==> src/rtl/conv3x3_filter_pkg.sv <==
// Shared widths, tap indices and the identity-kernel reset value for the 3x3 convolution stage.
package conv_pkg;

  localparam int PIXEL_W    = 8;
  localparam int COEF_W     = 8;
  localparam int ACC_W      = 21;
  localparam int NUM_TAPS   = 9;
  localparam int CENTER_TAP = 4;
  localparam int NORM_IDX   = 9;
  localparam int SHIFT_W    = 4;

  typedef logic signed [COEF_W-1:0] coef_t;
  typedef logic [NUM_TAPS-1:0][COEF_W-1:0] kernel_t;

  // Only the centre tap is 1, so the filter passes pixel_5 straight through.
  localparam kernel_t IDENTITY_KERNEL = kernel_t'(1) << (CENTER_TAP * COEF_W);

endpackage

==> src/rtl/conv3x3_filter_mac_row.sv <==
// One kernel row: three pixel*coefficient multipliers (stage 1) feeding a registered row adder (stage 2).
module conv_mac_row
  import conv_pkg::*;
(
  input  logic                              clk,
  input  logic                              reset,
  input  logic                              i_enable,
  input  logic [2:0][PIXEL_W-1:0]           i_pixels,
  input  coef_t [2:0]                       i_coefs,
  output logic signed [PIXEL_W+COEF_W+2:0]  o_row_sum
);

  localparam int PROD_W = PIXEL_W + 1 + COEF_W;
  localparam int ROW_W  = PROD_W + 2;

  logic signed [PROD_W-1:0] w_prod [3];
  logic signed [PROD_W-1:0] r_prod [3];
  logic signed [ROW_W-1:0]  r_row_sum;

  // Pixels are unsigned, so a zero bit is prepended before the signed multiply.
  always_comb begin
    for (int i = 0; i < 3; i++) begin
      w_prod[i] = PROD_W'($signed({1'b0, i_pixels[i]})) * PROD_W'($signed(i_coefs[i]));
    end
  end

  always_ff @(posedge clk) begin
    if (reset) begin
      for (int i = 0; i < 3; i++) begin
        r_prod[i] <= '0;
      end
      r_row_sum <= '0;
    end else if (i_enable) begin
      for (int i = 0; i < 3; i++) begin
        r_prod[i] <= w_prod[i];
      end
      r_row_sum <= ROW_W'(r_prod[0]) + ROW_W'(r_prod[1]) + ROW_W'(r_prod[2]);
    end
  end

  assign o_row_sum = r_row_sum;

endmodule

==> src/rtl/conv3x3_filter.sv <==
// Three-stage 3x3 convolution with a programmable kernel, normalising shift, clamp and output counter.
// Define CONV3X3_ABS_EN to fold negative sums to their magnitude instead of clamping them to zero.
module conv3x3_filter #(
  parameter int PIXEL_W = conv_pkg::PIXEL_W,
  parameter int COEF_W  = conv_pkg::COEF_W,
  parameter int CNT_W   = 24
) (
  input  logic               clk,
  input  logic               reset,
  input  logic               enable,
  input  logic               frame_start,
  input  logic               window_valid,
  input  logic [PIXEL_W-1:0] pixel_1,
  input  logic [PIXEL_W-1:0] pixel_2,
  input  logic [PIXEL_W-1:0] pixel_3,
  input  logic [PIXEL_W-1:0] pixel_4,
  input  logic [PIXEL_W-1:0] pixel_5,
  input  logic [PIXEL_W-1:0] pixel_6,
  input  logic [PIXEL_W-1:0] pixel_7,
  input  logic [PIXEL_W-1:0] pixel_8,
  input  logic [PIXEL_W-1:0] pixel_9,
  input  logic               coef_we,
  input  logic [3:0]         coef_idx,
  input  logic [COEF_W-1:0]  coef_data,
  output logic [PIXEL_W-1:0] pixel_out,
  output logic               pixel_valid,
  output logic [CNT_W-1:0]   out_count
);

  import conv_pkg::*;

  localparam int ROW_W = PIXEL_W + COEF_W + 3;
  localparam logic signed [ACC_W-1:0] PIX_MAX = ACC_W'((1 << PIXEL_W) - 1);

  kernel_t                          r_coef;
  logic [SHIFT_W-1:0]               r_shift;
  logic [SHIFT_W-1:0]               r_shift_s1;
  logic [SHIFT_W-1:0]               r_shift_s2;
  logic                             r_valid_s1;
  logic                             r_valid_s2;
  logic                             r_valid_s3;
  logic [PIXEL_W-1:0]               r_pixel_out;
  logic [CNT_W-1:0]                 r_out_count;
  logic [NUM_TAPS-1:0][PIXEL_W-1:0] w_window;
  logic signed [ROW_W-1:0]          w_row_sum [3];
  logic signed [ACC_W-1:0]          w_sum;
  logic signed [ACC_W-1:0]          w_shifted;
  logic signed [ACC_W-1:0]          w_mag;
  logic [PIXEL_W-1:0]               w_clamped;

  assign w_window = {pixel_9, pixel_8, pixel_7, pixel_6, pixel_5,
                     pixel_4, pixel_3, pixel_2, pixel_1};

  // Coefficient file ignores enable so software can reprogram a stalled pipeline.
  always_ff @(posedge clk) begin
    if (reset) begin
      r_coef  <= IDENTITY_KERNEL;
      r_shift <= '0;
    end else if (coef_we) begin
      if (coef_idx < 4'(NORM_IDX)) begin
        r_coef[coef_idx] <= coef_data;
      end else if (coef_idx == 4'(NORM_IDX)) begin
        r_shift <= coef_data[SHIFT_W-1:0];
      end
    end
  end

  for (genvar g = 0; g < 3; g++) begin : g_row
    conv_mac_row u_row (
      .clk       (clk),
      .reset     (reset),
      .i_enable  (enable),
      .i_pixels  (w_window[3*g+2:3*g]),
      .i_coefs   (r_coef[3*g+2:3*g]),
      .o_row_sum (w_row_sum[g])
    );
  end

  always_comb begin
    w_sum     = ACC_W'(w_row_sum[0]) + ACC_W'(w_row_sum[1]) + ACC_W'(w_row_sum[2]);
    w_shifted = w_sum >>> r_shift_s2;
    w_mag     = w_shifted;
`ifdef CONV3X3_ABS_EN
    if (w_shifted < 0) begin
      w_mag = -w_shifted;
    end
`endif
    if (w_mag < 0) begin
      w_clamped = '0;
    end else if (w_mag > PIX_MAX) begin
      w_clamped = '1;
    end else begin
      w_clamped = w_mag[PIXEL_W-1:0];
    end
  end

  // The shift travels with its window so a mid-stream rewrite only affects later windows.
  always_ff @(posedge clk) begin
    if (reset) begin
      r_valid_s1  <= 1'b0;
      r_valid_s2  <= 1'b0;
      r_valid_s3  <= 1'b0;
      r_shift_s1  <= '0;
      r_shift_s2  <= '0;
      r_pixel_out <= '0;
    end else begin
      if (enable) begin
        r_valid_s1  <= window_valid;
        r_valid_s2  <= r_valid_s1;
        r_valid_s3  <= r_valid_s2;
        r_shift_s1  <= r_shift;
        r_shift_s2  <= r_shift_s1;
        r_pixel_out <= w_clamped;
      end
      if (frame_start) begin
        r_valid_s2 <= 1'b0;
        r_valid_s3 <= 1'b0;
      end
    end
  end

  always_ff @(posedge clk) begin
    if (reset || frame_start) begin
      r_out_count <= '0;
    end else if (enable && r_valid_s3) begin
      r_out_count <= r_out_count + 1'b1;
    end
  end

  assign pixel_out   = r_pixel_out;
  assign pixel_valid = r_valid_s3;
  assign out_count   = r_out_count;

endmodule
==> config.mk <==
export PLATFORM = ihp-sg13g2
export DESIGN_NAME = conv3x3_filter
export DESIGN_NICKNAME = d
export VERILOG_FILES = /design/src/rtl/conv3x3_filter_pkg.sv /design/src/rtl/conv3x3_filter_mac_row.sv /design/src/rtl/conv3x3_filter.sv
export SDC_FILE = /design/constraint.sdc
export NUM_CORES = 2
export LEC_CHECK = 0
export BUFFER_PORTS_ARGS = -buffer_cell sg13g2_buf_4
export CORE_MARGIN = 17
export CORE_UTILIZATION = 60
export CTS_CLUSTER_SIZE = 4
export DETAILED_ROUTE_END_ITERATION = 8
export GPL_ROUTABILITY_DRIVEN = 0
export PLACE_DENSITY = 0.8
export SLEW_MARGIN = 20
export SYNTH_ARGS = -nofsm -noshare
export SYNTH_HDL_FRONTEND = slang
export SYNTH_SLANG_ARGS = --single-unit
export TNS_END_PERCENT = 30
==> constraint.sdc <==
create_clock -name clk -period 3.3 [get_ports clk]
set_clock_uncertainty 0.2 [all_clocks]
set_input_delay 0.66 -clock clk [delete_from_list [all_inputs] [get_ports clk]]
set_output_delay 0.66 -clock clk [all_outputs]
set_load 0.1 [all_outputs]
## Word-level counts from Yosys, hierarchy flattened

Memory sizes are Yosys's and may differ from the RTL's.
Cells that the tools add are included.
W data, S select, Z words.

- $add $sub $neg: 9
- Multipliers: 9
- Shift operators: 1
- $lt $le $gt $ge: 5
- Reductions and logical operators: 6
- Bitwise gates (word level): 10
- Muxes and demuxes: 19
- Equal/unequal tests: 1

Operators by type and width:

| cell | count |
|---|---|
| $mul A9 B8 Y17 | 9 |
| $mux W17 | 9 |
| $bwmux W72 | 1 |
| $add A18 B17 Y19 | 3 |
| $add A17 B17 Y18 | 3 |
| $demux W8 S4 | 1 |
| $add A24 B1 Y24 const B | 1 |
| $mux W8 | 3 |
| $add A20 B19 Y21 | 1 |
| $gt A21 B9 Y1 const B | 1 |
| $lt A21 B1 Y1 const B | 1 |
| $sshr A21 B4 Y21 | 1 |
| $add A19 B19 Y20 | 1 |
| $or A1 B1 Y1 | 9 |
| $lt A4 B5 Y1 const B | 1 |
| $mux W1 | 5 |
| $eq A4 B4 Y1 const B | 1 |
| $ge A4 B1 Y1 const B | 1 |
| $lt A4 B4 Y1 const B | 1 |
| $reduce_and A3 Y1 | 1 |
| $logic_and A1 B1 Y1 | 2 |
| $reduce_and A2 Y1 | 1 |
| $reduce_or A2 Y1 | 1 |
| $logic_or A1 B1 Y1 | 1 |
| $not A1 Y1 | 1 |

- Memories kept: 3
- Flip-flop bits (word level): 176
- RAM bits: 153
- Word-level logic and storage cells: 83
- Output and inout bits: 33

Memory list:

| name | depth | bits a word | read ports | clocked after Yosys merged registers in | write ports | line | text |
|---|---|---|---|---|---|---|---|
| g_row[0].u_row.r_prod | 3 | 17 | 3 | 0 | 3 | conv3x3_filter_mac_row.sv:17 | `logic signed [PROD_W-1:0] r_prod [3];` |
| g_row[1].u_row.r_prod | 3 | 17 | 3 | 0 | 3 | conv3x3_filter_mac_row.sv:17 |  |
| g_row[2].u_row.r_prod | 3 | 17 | 3 | 0 | 3 | conv3x3_filter_mac_row.sv:17 |  |

## Depth between registers and ports, before layout

- Word-level depth: 6
- Gate-level depth with buffers: 25
- Gate-level depth less buffers: 17

## By module

A second synthesis with hierarchy kept.

- Cells, all modules: 7372
- Area, all modules: 84300.9 sq um

By module, submodules not included:

| module | instances | area each (sq um) | cells each | sequential area each (sq um) |
|---|---|---|---|---|
| conv_mac_row | 3 | 22665.2 | 2061 | 3282.2 |
| conv3x3_filter | 1 | 16305.2 | 1189 | 5829.7 |

## Worst setup path before layout

Ideal clock, no wire load.

- Path type: input to register
- Start point: in pixel_6[0]
- End point: mem g_row[1].u_row.r_prod[0][45] in the netlist's numbering
- Path slack: 54 ps
- Arrival time: 2908 ps
- Library setup time: 138 ps
- Stages: 22
- Path through: buf_8 -> nand2_1 -> and2_1 -> o21ai_1 -> xor2_1 -> xnor2_1 -> o21ai_1 -> a221oi_1 -> buf_4 -> or2_1 -> buf_2 -> and2_1 -> a221oi_1 -> buf_4 -> a21o_1 -> o21ai_1 -> a21o_1 -> buf_4 -> a21oi_2 -> o21ai_1 -> nand3b_1 -> a221oi_1

RTL lines:

| item | line | text |
|---|---|---|
| from (decl) | conv3x3_filter.sv:18 | `input logic [PIXEL_W-1:0] pixel_6,` |
| to (decl) | conv3x3_filter_mac_row.sv:17 |  |

==> metrics <==
total design power=12.76 mW; flops & latches, synth=320; number of setup violations in the final report=0; switching power share of the total=20.41%; CTS H-Tree Depth=4; post-DP HPWL=142700 um; Area Overhead vs Synth=8.000%; clock period minus worst slack=between 3 and 4 ns; number of diodes added for antenna fixing=0; TritonCTS clock tree=built; depth of the worst register-to-register path=21; result of the run=finished, violations left; via density per instance=6.215; most common library cell in the layout ignoring fill and taps=nand2_1; Filler Cells Inserted=7387; Max Cap Viol=0; routed length per instance=22.61 um; clock slew at reported path FFs=roughly 0.020 ns; cts bufs inserted=97; unrepaired setup endpoints after global routing=true; number of antenna violations at the first check in global routing=0; fraction of the cycle the final worst path needs=97.53%; Final Worst Setup Slack=around 0.08 ns; fin. max-slew vios=0; count of synthesis-stage warnings from yosys=1; clock network fraction of total power=46.3%; floorplan die area=0.1674 mm2; Hold Startpoint=r_shift[0]; pin count of the biggest net entering global routing=17; number of global-route vias before repair=44850; pre-CTS setup slack=-0.1550 ns; number of well taps=0; layout cell share with drive strength beyond 1=between 5 and 6%; total routing usage reported by global routing=13.35%; Die H=409.1 um; portion of the post-synthesis area used by sequential elements=a little under a fifth; clock root cell=buf_16; initial core utilization=60.87%; count of mapped cells out of synthesis=about 7300; total routed wirelength=roughly 180000 um; wire length of the first global-routing pass=280700 um; Seq pwr share=between 40% and 50%; share of total power in combinational logic=about 11%; antenna violation net count after detailed routing=0; vias post-DR=48840; worst-skew pair later-pin latency=0.34 ns; kind of path behind the tightest hold check=reg2reg; flip-flop cell with the highest count after synthesis=dfrbpq_1; Cell Int Power=10.15 mW; CP Data Arrival Time=3.22 ns; startpoint kind of the worst setup timing path=input pin; peak ir drop on the vdd network=5.487 mV; Net count, final=7950; I/O pin count=123; commonest cells after routing, fill and taps aside=1070 x nand2_1, 832 x buf_1, 793 x xnor2_1; relative slew slack=around 76%; reported leakage power=3437 nW; number of cells after detailed placement=7707; maximum clock insertion buffer count=3; CP Max Fanout=7; required time worst endpoint=3.31 ns; reg2reg end=g_row[0].u_row.o_row_sum[15]; first-iteration detailed-routing DRC count=3644; Rows=98; input/output buffers=between 100 and 150; end point of the most critical hold path=r_shift_s1[0]; remaining routing DRC violations=0; violations in the final reports=fanout limit; setup TNS after final layout=0 ns; Worst Hold Margin=0.1017 ns; number of standard cells in the layout, taps in and fillers out=7858; startpoint-to-endpoint class of the critical path=in2reg; net switching power of the design=2.603 mW; synthesized area per cell=11.61 um2; FF-to-FF setup slack=approximately 0.12 ns; Worst Max-Slew Pin Slew=0.6064 ns; Mapped Area=0.08442 mm2; achievable frequency=310.7 MHz; Detailed Routing Iterations Pass 1=8; Clock Sinks=320; Hold Crit Depth=2; Worst Setup End Kind=flip-flop; pins over their fanout limit=1; Std-Cell Core Area=0.1387 mm2; horizontal die dimension=409.1 um; count of distinct cell types in the synthesized netlist=41; final count of hold timing violations=0; Power Density=139.9 mW/mm2; total gr overflow=0; worst reg2reg startpoint=g_row[0].u_row.r_prod[0][19]
[synth_stat cells (7+ instances only)]
master | n | share of area, %
nor3_1 | 125 | 1.3
nor2_2 | 9 | 0.12
a21oi_1 | 573 | 6.2
a21o_1 | 145 | 2.2
and2_1 | 200 | 2.1
xor2_1 | 244 | 4.2
buf_2 | 196 | 2.1
dfrbpq_1 | 320 | 19
nand4_1 | 82 | 1.1
a21oi_2 | 15 | 0.26
buf_1 | 480 | 4.1
nand2_1 | 1071 | 9.2
buf_4 | 133 | 2.3
nand3_1 | 181 | 1.9
a22oi_1 | 189 | 2.4
or3_1 | 33 | 0.50
nand2_2 | 19 | 0.25
or4_1 | 9 | 0.15
inv_1 | 207 | 1.3
nor2_1 | 656 | 5.6
nor4_1 | 18 | 0.23
nand2b_1 | 234 | 2.5
o21ai_1 | 755 | 8.1
nor3_2 | 7 | 0.14
buf_8 | 73 | 2.0
nand3b_1 | 50 | 0.75
or2_1 | 142 | 1.5
and4_1 | 25 | 0.43
mux2_1 | 56 | 1.2
a221oi_1 | 70 | 1.2
xnor2_1 | 793 | 14
nor2b_1 | 111 | 1.2
and3_1 | 30 | 0.45
[worst max-delay path by stage]
stage,startpoint,endpoint,cells after the start
detailed placement,pixel_4[1],g_row[1].u_row.r_prod[0][14],20
global placement,pixel_6[2],g_row[1].u_row.r_prod[0][48],20
CTS,g_row[2].u_row.r_prod[0][17],g_row[2].u_row.o_row_sum[18],17
global route,g_row[0].u_row.r_prod[0][19],g_row[0].u_row.o_row_sum[15],21
finish,pixel_2[2],g_row[0].u_row.r_prod[0][31],19
floorplan,pixel_6[0],g_row[1].u_row.r_prod[0][45],22
[sequential cells by signal (all words and copies together) (netlist names)]
signal                 count
r_valid_s2                 1
r_shift_s1                 4
pixel_valid                1
g_row.u_row.r_prod       144
pixel_out                  8
r_shift_s2                 4
r_valid_s1                 1
r_coef                    72
g_row.u_row.o_row_sum     57
r_shift                    4
out_count                 24
[worst max-delay path, cell delays in order]
cell and delay, ns:
buf_4 0.09, nand2_1 0.11, xor2_1 0.14, xnor2_1 0.15, o21ai_1 0.18, a21o_1 0.17, a21oi_1 0.11, o21ai_1 0.23
a21oi_1 0.12, or4_1 0.22, a21o_1 0.14, nor4_2 0.23, buf_1 0.13, o21ai_1 0.06, nand2_1 0.05, o21ai_1 0.06
a221oi_1 0.19, xnor2_1 0.13, o21ai_1 0.07
[routing by layer]
layer   track usage (%)  up-vias  routed length [um]  part of all wire [%]
Metal4           0.4203       19               12680                   7.1
Metal5                0        -                 165                 0.093
Metal3            19.64     2005               72410                    41
Metal2            34.81    21860               92380                    52
Metal1                -    24960                   -                     -
[through the flow]
step / utilization (%) / cell area (um2)
6_report: 65.74 / 91170
5_1_grt: 65.74 / 91170
4_1_cts: 65.37 / 90670
3_5_place_dp: 62.19 / 86250
3_3_place_gp: 62.19 / 86250
2_1_floorplan: - / 86730
[final cells by class]
cell class | instances | area, um2 | area share, %
Clock buffer | 97 | 4400 | 4.826
Inverter | 207 | 1127 | 1.236
Multi-Input combinational cell | 5857 | 58620 | 64.30
Sequential cell | 320 | 15680 | 17.20
Tie cell | 320 | 2322 | 2.547
Timing Repair Buffer | 1057 | 9019 | 9.893
[cells by family (layout without fill, tap and decap cells)]
logic type             Yosys count  in the layout  synth area share (%)
AND/OR/NAND/NOR               3013           3013                 29.80
AO/OA/AOI/OAI                 1747           1747                 20.34
buffers and inverters         1092           1361                 12.06
XOR/XNOR                      1037           1037                 17.83
flip-flops                     320            320                 18.57
multiplexers                    60             60                 1.384
other                            1            320              0.008598
[repair_timing]
item | 4_1_cts | 5_1_grt
hold buffers | 0 | 0
resized for setup | 0 | 24
cloned | 0 | 0
setup endpoints to repair | 2 | 33
pin swaps | 1 | 46
setup buffers | 2 | 52
[power groups by stage]
stage | logic (mW) | clock network (mW) | registers (mW)
floorplan | 1.06 | 0 | 5.47
global placement | 1.32 | 0 | 5.48
detailed placement | 1.36 | 0 | 5.48
CTS | 1.37 | 5.90 | 5.45
global route | 1.53 | 6.09 | 5.46
finish | 1.40 | 5.91 | 5.45
Note: power is estimated with default switching activity, not from simulation.
